===== src/rtl/fifo_pkg.sv =====
`default_nettype none
// ============================================================================
//  Module      : fifo_pkg
//  Description : Shared constants and helpers for the synchronous FIFO family.
//  Revision    : 1.0 - initial release
// ============================================================================
package fifo_pkg;

    // Read-side presentation modes
    localparam int FIFO_STD  = 0;   // registered read, one cycle after rd
    localparam int FIFO_FWFT = 1;   // head word shown combinationally

    // Ceiling log2, returns at least 1 so address buses never collapse to zero width
    function automatic int clog2(input int value);
        int result;
        result = 0;
        while ((1 << result) < value) begin
            result = result + 1;
        end
        if (result < 1) begin
            result = 1;
        end
        return result;
    endfunction

endpackage
`default_nettype wire


===== src/rtl/fifo_mem_dp.sv =====
`default_nettype none
// ============================================================================
//  Module      : fifo_mem_dp
//  Description : DEPTH x DATA_WIDTH storage, one synchronous write port and one
//                asynchronous read port. Contents are not reset.
//  Revision    : 1.0 - initial release
// ============================================================================
module fifo_mem_dp #(
    parameter int DATA_WIDTH = 8,
    parameter int DEPTH      = 8,
    parameter int ADDR_W     = 3
) (
    input  logic                  clk,
    input  logic                  we,
    input  logic [ADDR_W-1:0]     waddr,
    input  logic [DATA_WIDTH-1:0] wdata,
    input  logic [ADDR_W-1:0]     raddr,
    output logic [DATA_WIDTH-1:0] rdata
);

    logic [DATA_WIDTH-1:0] r_mem [DEPTH];

    // Write port: store the word on an accepted write
    always_ff @(posedge clk) begin
        if (we) begin
            r_mem[waddr] <= wdata;
        end
    end

    assign rdata = r_mem[raddr];

endmodule
`default_nettype wire


===== src/rtl/sync_fifo_param.sv =====
`default_nettype none
// ============================================================================
//  Module      : sync_fifo_param
//  Description : Single-clock parametrised FIFO with occupancy count,
//                almost-full/almost-empty flags, optional first-word-fall-through
//                read side and simultaneous read+write on a full FIFO.
//  Revision    : 1.0 - initial release
// ============================================================================
module sync_fifo_param
    import fifo_pkg::*;
#(
    parameter int DATA_WIDTH = 8,
    parameter int DEPTH      = 8,
    parameter int AF_THRESH  = 6,
    parameter int AE_THRESH  = 2,
    parameter int FWFT       = 0,
    localparam int ADDR_W    = clog2(DEPTH),
    localparam int CNT_W     = ADDR_W + 1
) (
    input  logic                  clk,
    input  logic                  rst,
    input  logic                  wr,
    input  logic [DATA_WIDTH-1:0] wdata,
    input  logic                  rd,
    output logic [DATA_WIDTH-1:0] rdata,
    output logic                  valid,
    output logic                  full,
    output logic                  empty,
    output logic                  almost_full,
    output logic                  almost_empty,
    output logic [CNT_W-1:0]      count,
    output logic                  overflow,
    output logic                  underflow
);

    localparam logic [CNT_W-1:0] c_depth = CNT_W'(DEPTH);
    localparam logic [CNT_W-1:0] c_af    = CNT_W'(AF_THRESH);
    localparam logic [CNT_W-1:0] c_ae    = CNT_W'(AE_THRESH);

    // Reject configurations the pointer/counter scheme cannot represent
    if ((DEPTH < 2) || ((DEPTH & (DEPTH - 1)) != 0)) begin : g_chk_depth
        $error("sync_fifo_param: DEPTH must be a power of two >= 2");
    end
    if ((AF_THRESH < 1) || (AF_THRESH > DEPTH)) begin : g_chk_af
        $error("sync_fifo_param: AF_THRESH out of range 1..DEPTH");
    end
    if ((AE_THRESH < 0) || (AE_THRESH > DEPTH - 1)) begin : g_chk_ae
        $error("sync_fifo_param: AE_THRESH out of range 0..DEPTH-1");
    end

    logic [ADDR_W-1:0]     r_wr_ptr;
    logic [ADDR_W-1:0]     r_rd_ptr;
    logic [CNT_W-1:0]      r_count;
    logic                  r_overflow;
    logic                  r_underflow;
    logic                  w_full;
    logic                  w_empty;
    logic                  w_rd_ok;
    logic                  w_wr_ok;
    logic [DATA_WIDTH-1:0] w_mem_rdata;

    // Flags are pure decodes of the registered count
    assign w_full  = (r_count == c_depth);
    assign w_empty = (r_count == '0);

    // A read frees a slot in the same cycle, so a full FIFO can still take a write
    assign w_rd_ok = rd && !w_empty;
    assign w_wr_ok = wr && (!w_full || w_rd_ok);

    fifo_mem_dp #(
        .DATA_WIDTH (DATA_WIDTH),
        .DEPTH      (DEPTH),
        .ADDR_W     (ADDR_W)
    ) u_mem (
        .clk   (clk),
        .we    (w_wr_ok && !rst),
        .waddr (r_wr_ptr),
        .wdata (wdata),
        .raddr (r_rd_ptr),
        .rdata (w_mem_rdata)
    );

    // Pointers, occupancy counter and error pulses
    always_ff @(posedge clk) begin
        if (rst) begin
            r_wr_ptr    <= '0;
            r_rd_ptr    <= '0;
            r_count     <= '0;
            r_overflow  <= 1'b0;
            r_underflow <= 1'b0;
        end else begin
            if (w_wr_ok) begin
                r_wr_ptr <= r_wr_ptr + 1'b1;
            end
            if (w_rd_ok) begin
                r_rd_ptr <= r_rd_ptr + 1'b1;
            end
            case ({w_wr_ok, w_rd_ok})
                2'b10:   r_count <= r_count + 1'b1;
                2'b01:   r_count <= r_count - 1'b1;
                default: r_count <= r_count;
            endcase
            r_overflow  <= wr && !w_wr_ok;
            r_underflow <= rd && !w_rd_ok;
        end
    end

    if (FWFT == FIFO_FWFT) begin : g_fwft
        // Head word is always visible; rd acknowledges it
        assign rdata = w_mem_rdata;
        assign valid = !w_empty;
    end else begin : g_std
        logic [DATA_WIDTH-1:0] r_rdata;
        logic                  r_valid;

        // Registered read: capture the head word on an accepted read
        always_ff @(posedge clk) begin
            if (rst) begin
                r_rdata <= '0;
                r_valid <= 1'b0;
            end else begin
                r_valid <= w_rd_ok;
                if (w_rd_ok) begin
                    r_rdata <= w_mem_rdata;
                end
            end
        end

        assign rdata = r_rdata;
        assign valid = r_valid;
    end

    assign full         = w_full;
    assign empty        = w_empty;
    assign almost_full  = (r_count >= c_af);
    assign almost_empty = (r_count <= c_ae);
    assign count        = r_count;
    assign overflow     = r_overflow;
    assign underflow    = r_underflow;

endmodule
`default_nettype wire

===== config.mk =====
export PLATFORM = asap7
export DESIGN_NAME = sync_fifo_param
export DESIGN_NICKNAME = d
export VERILOG_FILES = /design/src/rtl/fifo_pkg.sv /design/src/rtl/fifo_mem_dp.sv /design/src/rtl/sync_fifo_param.sv
export SDC_FILE = /design/constraint.sdc
export NUM_CORES = 1
export LEC_CHECK = 0
export BUFFER_PORTS_ARGS = -buffer_cell BUFx4_ASAP7_75t_R
export CORE_ASPECT_RATIO = 1.5
export CORE_MARGIN = 0.75
export CORE_UTILIZATION = 52
export CORNER = TC
export CTS_CLUSTER_SIZE = 20
export DETAILED_ROUTE_END_ITERATION = 10
export GPL_TIMING_DRIVEN = 0
export PLACE_DENSITY = 0.78
export SLEW_MARGIN = 10
export SYNTH_ARGS = -nofsm -noshare
export SYNTH_HDL_FRONTEND = slang
export SYNTH_SLANG_ARGS = --single-unit

===== constraint.sdc =====
# times in ps, capacitances in fF
create_clock -name clk -period 680 [get_ports clk]
set_input_delay 68 -clock clk [delete_from_list [all_inputs] [get_ports clk]]
set_output_delay 68 -clock clk [all_outputs]
set_load 10 [all_outputs]

==> run metrics, run 1 <==
sink count of the clock tree=85; detailed-routed wire length on M3=approximately 590 um; number of placement rows=between 40 and 50; Max Fanout on Critical Path=10; power density of the placed cells=8970 mW/mm^2; Clock Power Share=0.213; overall die area=148 sq um; GRT Resource Usage Total=0.0958; Final Wtd Congestion=0.578; # hold bufs at CTS=0; share of async-settable or async-resettable flops after synthesis=0; area of the core=112 sq um; unrepaired setup endpoints after global routing=false; Req. time, crit path=737 ps; sequential cell fraction of total power=0.386; drt drc=0; Period minus WS final=~410 ps; DR vias=3874; register bit total from synthesis=85; VDD IR-drop max=approximately 2.7 mV; routed wire length per instance=1.87 um; number of nets in the layout=roughly 500; Yosys warning count=1; port bufs=28; max_slew headroom=0.759; CTS tree=built; final hold slack=28.9 ps; main flop type after synthesis=DFFHQNx1_ASAP7_75t_R; number of search-and-repair iterations in the first detailed-routing pass=4; share of layout cells above drive strength 1=0.362; ratio of routed vias to standard cells=6.57; final worst-path cycle share=0.608; hold depth=2; setup skew after layout=4.71 ps; Maximum Capacitance Violations=0; global-route wire length before repair=~1.7 mm; class of the most critical setup path=reg2reg; post-CTS setup buffer count=0; Max Slew Vio Count=0; routed length on M4=94 um; count of placed standard cells including taps=574; cell count after synthesis=450; Chip Width=10.2 um; H-tree level count=3; register area share after synthesis=0.421; Sw Share=0.341; M2 routed wirelength after detailed routing=about 400 um; fraction of synthesized cell area in xor and xnor cells=0.0218; synthesis-to-finish area growth=14.1%; maximum number of pins on one net before global-route repair=15; utilization of the core after routing=0.600; register clock-pin slew on the reported worst setup and hold paths=~27 ps; Congestion Overflow GR=0; Leakage=62.6 nW; post-detailed-route count of antenna-violating nets=0; synthesized netlist net count=463; aggregate negative setup slack=0 ps; simple-gate share of the synthesized area=0.244; maximum cell stage delay along the critical path=~82 ps; Worst Path Arrival=470 ps; number of placed I/O pins=31; worst-path cell chain=AND4x2 -> BUFx2 -> OR2x2 -> BUFx2 -> NOR2x1 -> FAx1 -> INVx1 -> OR4x1 -> OA211x2 -> XNOR2x2 -> AND2x2; reg2reg start=count[1]; Layout Cell Area excl Fill=67.2 sq um; number of failing hold endpoints at the final stage=0; top post-synthesis cells by count=DFFHQNx1_ASAP7_75t_R, INVx1_ASAP7_75t_R, NAND2x1_ASAP7_75t_R, NOR2x1_ASAP7_75t_R, AO21x1_ASAP7_75t_R; Internal Pwr Total=slightly below 0.0004 W; final HPWL from detailed placement=816 um; CP max-delay cell=DFFHQNx1_ASAP7_75t_R; largest cells by area after synthesis=DFFHQNx1_ASAP7_75t_R, NAND2x1_ASAP7_75t_R, NOR2x1_ASAP7_75t_R; area share of the largest cell type after synthesis=0.421; per-instance average area after synthesis=0.131 sq um; buffer cell driving the clock tree root=BUFx4_ASAP7_75t_R; number of design-rule violations left by the first detailed-router iteration=82; biggest area consumer among synthesized cells=DFFHQNx1_ASAP7_75t_R; kind of end point of the critical path=register; peak clock frequency supported by timing=2.42 GHz; main combinational cell family by area after synthesis=simple AND/OR/NAND/NOR gates; Critical Path Start Type=register; Chip Height=between 10 and 15 um; switching power of the nets=0.000206 W; adder-cell share of the synthesized area=0.00346; final setup fails=0; post-cts gate resize count=0; worst slew pin tran=between 70 and 80 ps; area post-placement=approximately 65 sq um; origin of the worst min-delay path=rd; Post-Route WL=1.10 mm; most frequent cell on the critical path=BUFx2_ASAP7_75t_R; class of the tightest hold or removal check=in2reg; clock latency of the later-clocked register in the worst-skew pair=65 ps; non-filler cells, final=590; antenna fix cells=0; starting utilization of the core area=0.526; Distinct cells, synth=31; Critical path origin=count[1]; cell with the most instances after synthesis=DFFHQNx1_ASAP7_75t_R; Gate power share=0.401; worst-case clock buffer depth=2; Cell Area, Synth=58.9 sq um; number of clock buffers inserted by TritonCTS=9; outcome=complete, no violations; number of global-route vias before repair=3659; share of the synthesized area in compound gates (AO/OA/AOI/OAI)=0.206; number of cell instances on the worst register-to-register path=11
## final timing paths
path                                          end  slack, ps
worst min register to register  u_mem.r_mem[7][4]         65
worst max register to register           count[2]        266
worst max-delay path                     count[2]        266
worst min-delay path                    underflow         29
## critical path, delay by kind of cell, from the launching register on
family | cells | cell delay (ps)
AOI/OAI and AO/OA | 1 | 37
and+or+nand+nor | 5 | 148
buffers and inverters | 3 | 73
DFF | 1 | 82
xor gates and xnor gates | 1 | 29
adders and majority gates | 1 | 33
## power by group through the flow
| stage | Combinational [W] | Clock, W | Sequential, W |
|---|---|---|---|
| after global routing | 0.000251 | 0.000133 | 0.000235 |
| after floorplan | 0.000202 | 0 | 0.000237 |
| after detailed placement | 0.000241 | 0 | 0.000239 |
| after global placement | 0.000239 | 0 | 0.000239 |
| final | 0.000242 | 0.000129 | 0.000233 |
| after CTS | 0.000242 | 0.000129 | 0.000233 |
## layer usage
layer	track usage	share of wire	vias up
M1	-	-	1570
M2	0.198	0.36	2088
M3	0.212	0.53	194
M4	0.0240	0.085	22
M5	0.0270	0.023	0
M6	0	0	0
M7	0	0	-
## cell families after synthesis
kind of cell | count (synthesis)
adder cells (fa/ha/maj) | 1
AND/OR/NAND/NOR | 151
XOR/XNOR | 8
AO/OA/AOI/OAI | 114
buffers and inverters | 91
flip-flops | 85
## placed cells by master, fill, tap and decap left out, types with 2 or more instances in the layout
master                 n
OR5x1_ASAP7_75t_R      2
BUFx2_ASAP7_75t_R     17
OA211x2_ASAP7_75t_R   35
OR2x2_ASAP7_75t_R      2
AO21x2_ASAP7_75t_R     6
BUFx4_ASAP7_75t_R     37
AND2x2_ASAP7_75t_R     8
BUFx24_ASAP7_75t_R     3
OR3x1_ASAP7_75t_R     18
OR4x1_ASAP7_75t_R      2
BUFx3_ASAP7_75t_R      3
NOR2x1_ASAP7_75t_R    50
AND5x2_ASAP7_75t_R     3
INVx3_ASAP7_75t_R      2
INVx1_ASAP7_75t_R     56
AO21x1_ASAP7_75t_R    43
AND3x1_ASAP7_75t_R     5
BUFx6f_ASAP7_75t_R    15
NAND2x1_ASAP7_75t_R   52
OA21x2_ASAP7_75t_R    19
XNOR2x2_ASAP7_75t_R    7
OR4x2_ASAP7_75t_R      2
AND4x2_ASAP7_75t_R     4
DFFHQNx1_ASAP7_75t_R  85
AO33x2_ASAP7_75t_R     8
## stage by stage
stage,power (W),setup slack (ps)
after global placement,0.000478,270
after floorplan,0.000438,259
after CTS,0.000604,268
final,0.000603,266
after global routing,0.000619,257
after detailed placement,0.000480,268
## cell type report
| cell class | count | area [sq um] |
|---|---|---|
| inverters | 57 | 2.51 |
| flip-flops and latches | 85 | 24.8 |
| fillers | 576 | 44.7 |
| clock buffers | 14 | 2.51 |
| plain buffers | 34 | 3.62 |
| clock inverters | 2 | 0.146 |
| repair buffers | 28 | 2.86 |
| well taps | 96 | 2.80 |
| multi-input cells | 274 | 28.0 |
## sequential cells by signal, summed over array words and instances, names as in the netlist
name,flops
count,4
rdata,8
r_rd_ptr,3
overflow,1
u_mem.r_mem,64
underflow,1
r_wr_ptr,3
valid,1
(Power assumes the default switching activity.)
==> run 2, diff against run 1 <==
==> constraint.sdc (replaced) <==
# times in ps, capacitances in fF
create_clock -name clk -period 410 [get_ports clk]
set_input_delay 41 -clock clk [delete_from_list [all_inputs] [get_ports clk]]
set_output_delay 41 -clock clk [all_outputs]
set_load 10 [all_outputs]
==> run metrics, run 2 (same netlist as run 1, synthesis figures left out) <==
outcome=complete, no violations (unchanged); Req. time, crit path=463 ps (was 737 ps); Period minus WS final=382 ps (was 414 ps); total power of the final layout=0.000967 W (was 0.000603 W); Post-Route WL=1.17 mm (was 1.10 mm); worst-path cell chain=BUFx3 -> AND4x2 -> BUFx3 -> OR2x2 -> NOR2x1 -> FAx1 -> INVx1 -> OR4x1 -> OA211x2 -> XNOR2x2 -> AND2x2 (was AND4x2 -> BUFx2 -> OR2x2 -> BUFx2 -> NOR2x1 -> FAx1 -> INVx1 -> OR4x1 -> OA211x2 -> XNOR2x2 -> AND2x2); share of layout cells above drive strength 1=0.369 (was 0.362); buffer cell driving the clock tree root=BUFx4_ASAP7_75t_R (unchanged); number of flip-flops under the largest register name=64 (unchanged); CP max-delay cell=DFFHQNx1_ASAP7_75t_R (unchanged); H-tree level count=3 (unchanged); number of failing hold endpoints at the final stage=0 (unchanged); register bank with the most flops=u_mem.r_mem (unchanged); setup skew after layout=3.75 ps (was 4.71 ps); final worst-path cycle share=0.932 (was 0.608); most frequent cells in the layout=DFFHQNx1_ASAP7_75t_R, INVx1_ASAP7_75t_R, NAND2x1_ASAP7_75t_R, NOR2x1_ASAP7_75t_R, AO21x1_ASAP7_75t_R (unchanged); maximum cell stage delay along the critical path=53 ps (was 82 ps); worst slew pin tran=66.0 ps (was 77.0 ps); count of placed standard cells including taps=574 (unchanged); number of global-route vias before repair=3652 (was 3659); count of fill cells added during filler insertion=577 (was 576); VDD IR-drop max=3.02 mV (was 2.67 mV); clock latency of the later-clocked register in the worst-skew pair=64 ps (was 65 ps); Congestion Overflow GR=0 (unchanged); final HPWL from detailed placement=856 um (was 816 um); sink count of the clock tree=85 (unchanged); Final Wtd Congestion=0.594 (was 0.578); class of the most critical setup path=reg2reg (unchanged); kind of end point of the critical path=register (unchanged); maximum number of pins on one net before global-route repair=14 (was 15); most frequent standard cell in the layout excluding fill and tap cells=DFFHQNx1_ASAP7_75t_R (unchanged); max_slew headroom=0.794 (was 0.759); power density of the placed cells=14500 mW/mm^2 (was 8970 mW/mm^2); port bufs=28 (unchanged); number of search-and-repair iterations in the first detailed-routing pass=4 (unchanged); GRT Resource Usage Total=0.102 (was 0.0958); Critical Path Start Type=register (unchanged); unrepaired setup endpoints after global routing=false (unchanged); Leakage=61.8 nW (was 62.6 nW); Chip Width=10.2 um (unchanged); non-filler cells, final=592 (was 590); overall die area=148 sq um (unchanged); Chip Height=14.5 um (unchanged); number of placed I/O pins=31 (unchanged); synthesis-to-finish area growth=13.4% (was 14.1%); number of nets in the layout=504 (was 502); CTS tree=built (unchanged); Max Fanout on Critical Path=13 (was 10); DR vias=3978 (was 3874); drt drc=0 (unchanged); post-detailed-route count of antenna-violating nets=0 (unchanged); critical path's top delay family=simple AND/OR/NAND/NOR gates (unchanged); Max Slew Vio Count=0 (unchanged); number of clock buffers inserted by TritonCTS=9 (unchanged); class of the tightest hold or removal check=in2reg (unchanged); starting utilization of the core area=0.526 (unchanged); global-route wire length before repair=1.82 mm (was 1.74 mm); antenna fix cells=0 (unchanged); Buf+Inv Stages, Crit Path=3 (unchanged); register clock-pin slew on the reported worst setup and hold paths=26 ps (was 27 ps); number of design-rule violations left by the first detailed-router iteration=101 (was 82); worst-case clock buffer depth=2 (unchanged); most frequent cell on the critical path=BUFx3_ASAP7_75t_R (was BUFx2_ASAP7_75t_R); ratio of routed vias to standard cells=6.72 (was 6.57); final setup fails=0 (unchanged); number of placement rows=48 (unchanged); minimum setup slack after placement=-0.0943 ps (was 268 ps); routed wire length per instance=1.98 um (was 1.87 um); Worst Path Arrival=435 ps (was 470 ps); final worst-path setup slack=27.7 ps (was 266 ps); peak clock frequency supported by timing=2.62 GHz (was 2.42 GHz); Maximum Capacitance Violations=0 (unchanged); area of the core=112 sq um (unchanged)
[run 2: timing repair]
action | 4_1_cts | 5_1_grt
setup endpoints to repair | 0 | 1
resized for setup | 0 | 1
hold buffers | 0 | 1
hold endpoints to repair | 0 | 1
setup buffers | 0 | 2
[run 2: final timing paths]
check                                  startpoint           endpoint  slack (ps)  cells past startpoint
worst max-delay path                     count[3]           count[2]          28                     11
worst min-delay path                          rst              valid           7                      2
worst max register to register           count[3]           count[2]          28                     11
worst min register to register  u_mem.r_mem[7][5]  u_mem.r_mem[7][5]          65                      2
[run 2: metal layers]
layer  vias up  wire (um)  global-route usage
M1        1575          -                   -
M2        2166        399               0.203
M3         208        634               0.225
M4          29        105              0.0299
M5           0         32              0.0312
M6           0          0                   0
M7           -          0                   0
[run 2: report_power, final]
group          internal, W  switching (W)  total, W  leakage [nW]
clock            0.0000879      0.0000826  0.000171          2.58
sequential        0.000343      0.0000422  0.000385          19.1
combinational     0.000193       0.000218  0.000411          40.1
total             0.000624       0.000343  0.000967          61.8
[run 2: area by class of cell]
type,instances,area (sq um),share of cell area
Timing Repair Buffer,31,3.11,0.0465
Buffer,33,3.56,0.0533
Tap cell,96,2.80,0.0419
Sequential cell,85,24.8,0.372
Multi-Input combinational cell,274,28.0,0.419
Clock inverter,1,0.0729,0.00109
Clock buffer,15,1.92,0.0288
Inverter,57,2.51,0.0375
[run 2: stage by stage]
step / utilization / hold WS, ps / TNS (ps) / cell area, sq um
floorplan: - / 43.7 / 0 / 58.9
global placement: 0.577 / 65.4 / 0 / 64.6
detailed placement: 0.577 / 65.2 / -0.0943 / 64.6
CTS: 0.595 / 0.588 / 0 / 66.6
global route: 0.596 / 5.43 / 0 / 66.8
finish: 0.596 / 6.98 / 0 / 66.8
[run 2: worst register-to-register path, stage delays in order (launching register included)]
cell,delay (ps)
DFFHQNx1_ASAP7_75t_R,53
BUFx3_ASAP7_75t_R,26
AND4x2_ASAP7_75t_R,35
BUFx3_ASAP7_75t_R,20
OR2x2_ASAP7_75t_R,40
NOR2x1_ASAP7_75t_R,24
FAx1_ASAP7_75t_R,35
INVx1_ASAP7_75t_R,15
OR4x1_ASAP7_75t_R,37
OA211x2_ASAP7_75t_R,37
XNOR2x2_ASAP7_75t_R,29
AND2x2_ASAP7_75t_R,19
==> run 3, diff against run 2 <==
--- a/config.mk
+++ b/config.mk
@@ -13,6 +13,7 @@
 export CTS_CLUSTER_SIZE = 20
 export DETAILED_ROUTE_END_ITERATION = 10
 export GPL_TIMING_DRIVEN = 0
+export MAX_ROUTING_LAYER = M5
 export PLACE_DENSITY = 0.78
 export SLEW_MARGIN = 10
 export SYNTH_ARGS = -nofsm -noshare
==> run metrics, run 3 (same netlist as run 1, synthesis figures left out) <==
register clock-pin slew on the reported worst setup and hold paths=25 ps (was 26 ps); Max Slew Vio Count=0 (unchanged); total power of the final layout=0.000967 W (about the same); number of failing hold endpoints at the final stage=0 (unchanged); Req. time, crit path=463 ps (about the same); origin of the worst min-delay path=rd (was rst); # hold bufs at CTS=0 (unchanged); utilization of the core after routing=0.596 (about the same); GRT Resource Usage Total=0.132 (was 0.102); routed wire length per instance=1.99 um (was 1.98 um); maximum number of pins on one net before global-route repair=14 (unchanged); Critical Path Start Type=register (unchanged); Congestion Overflow GR=0 (unchanged); clock latency of the later-clocked register in the worst-skew pair=65 ps (was 64 ps); Leakage=61.7 nW (was 61.8 nW); post-detailed-route count of antenna-violating nets=0 (unchanged); synthesis-to-finish area growth=13.2% (was 13.4%); share of layout cells above drive strength 1=0.368 (was 0.369); VDD IR-drop max=3.02 mV (about the same); kind of end point of the critical path=register (unchanged); max_slew headroom=0.794 (about the same); CTS tree=built (unchanged); number of flip-flops under the largest register name=64 (unchanged); number of search-and-repair iterations in the first detailed-routing pass=4 (unchanged); number of placed I/O pins=31 (unchanged); Worst Path Arrival=438 ps (was 435 ps); worst-case clock buffer depth=2 (unchanged); Max Fanout on Critical Path=13 (unchanged); number of design-rule violations left by the first detailed-router iteration=118 (was 101); worst slew pin tran=65.9 ps (was 66.0 ps); sink count of the clock tree=85 (unchanged); most frequent cells in the layout=DFFHQNx1_ASAP7_75t_R, INVx1_ASAP7_75t_R, NAND2x1_ASAP7_75t_R, NOR2x1_ASAP7_75t_R, AO21x1_ASAP7_75t_R (unchanged); drt drc=0 (unchanged); setup skew after layout=3.78 ps (was 3.75 ps); most frequent standard cell in the layout excluding fill and tap cells=DFFHQNx1_ASAP7_75t_R (unchanged); Period minus WS final=385 ps (was 382 ps); starting utilization of the core area=0.526 (unchanged); Final Wtd Congestion=0.660 (was 0.594); Maximum Capacitance Violations=0 (unchanged); H-tree level count=3 (unchanged); buffer cell driving the clock tree root=BUFx4_ASAP7_75t_R (unchanged); power density of the placed cells=14500 mW/mm^2 (about the same); number of nets in the layout=503 (was 504); Critical path origin=count[3] (unchanged); number of global-route vias before repair=3644 (was 3652); antenna fix cells=0 (unchanged); port bufs=28 (unchanged); DR vias=3960 (was 3978); Chip Width=10.2 um (unchanged); global-route wire length before repair=1.82 mm (about the same); final setup fails=0 (unchanged); overall die area=148 sq um (unchanged); final worst-path cycle share=0.938 (was 0.932); number of clock buffers inserted by TritonCTS=9 (unchanged); class of the most critical setup path=reg2reg (unchanged); number of placement rows=48 (unchanged); area of the core=112 sq um (unchanged); ratio of routed vias to standard cells=6.70 (was 6.72); unrepaired setup endpoints after global routing=false (unchanged); outcome=complete, no violations (unchanged); register bank with the most flops=u_mem.r_mem (unchanged); peak clock frequency supported by timing=2.60 GHz (was 2.62 GHz); Chip Height=14.5 um (unchanged); reg2reg start=count[3] (unchanged); final HPWL from detailed placement=856 um (unchanged); Post-Route WL=1.18 mm (was 1.17 mm); class of the tightest hold or removal check=in2reg (unchanged)
## run 3: changes by cell type in the layout (fill, tap and decap cells not counted), sizes merged
cell / before / now
BUF: 79 / 78
## run 3: final timing paths
| path | end | cells after the start | slack (ps) |
|---|---|---|---|
| worst max-delay path | count[2] | 11 | 25 |
| worst min-delay path | underflow | 2 | 2 |
| worst max register to register | count[2] | 11 | 25 |
| worst min register to register | u_mem.r_mem[5][4] | 2 | 66 |
## run 3: metal layers
layer  wire length (um)  GRT usage  up-vias
M4                  101     0.0311       23
M3                  635      0.226      197
M6                    0          -        0
M2                  411      0.206     2167
M1                    -          -     1573
M5                   27     0.0261        0
M7                    0          -        -
## run 3: through the flow
step	cells	worst slack [ps]	hold WS, ps	area, sq um	TNS, ps
detailed placement	574	-0.157	65.2	64.6	-0.157
global placement	574	6.09	65.4	64.6	0
finish	591	25.4	2.33	66.7	0
CTS	590	1.88	0.564	66.6	0
floorplan	450	3.94	43.7	58.9	0
global route	591	13.9	0.172	66.7	0
## run 3: repair_timing
action / in CTS / in global routing
setup buffers: 0 / 2
endpoints found under the hold margin: 0 / 0
gates resized for setup: 0 / 1
endpoints found under the setup margin: 0 / 1
## run 3: cell type report
class,instances,area (sq um)
clock inverter,1,0.0729
tap,96,2.80
fill,579,45.3
buffer,33,3.56
timing repair buffer,30,3.03
clock buffer,15,1.92
sequential,85,24.8
inverter,57,2.51
multi-input combinational,274,28.0
## run 3: power by group
part	internal, W	switching (W)	total (W)
logic	0.000193	0.000218	0.000411
registers	0.000343	0.0000423	0.000385
clock network	0.0000879	0.0000830	0.000171
total	0.000624	0.000343	0.000967
## run 3: worst max-delay path, cell delays in order, from the launching register on
cell and delay [ps]:
DFFHQNx1_ASAP7_75t_R 53, BUFx3_ASAP7_75t_R 26, AND4x2_ASAP7_75t_R 35, BUFx3_ASAP7_75t_R 20, OR2x2_ASAP7_75t_R 41, NOR2x1_ASAP7_75t_R 24
FAx1_ASAP7_75t_R 35, INVx1_ASAP7_75t_R 14, OR4x1_ASAP7_75t_R 37, OA211x2_ASAP7_75t_R 37, XNOR2x2_ASAP7_75t_R 29, AND2x2_ASAP7_75t_R 19
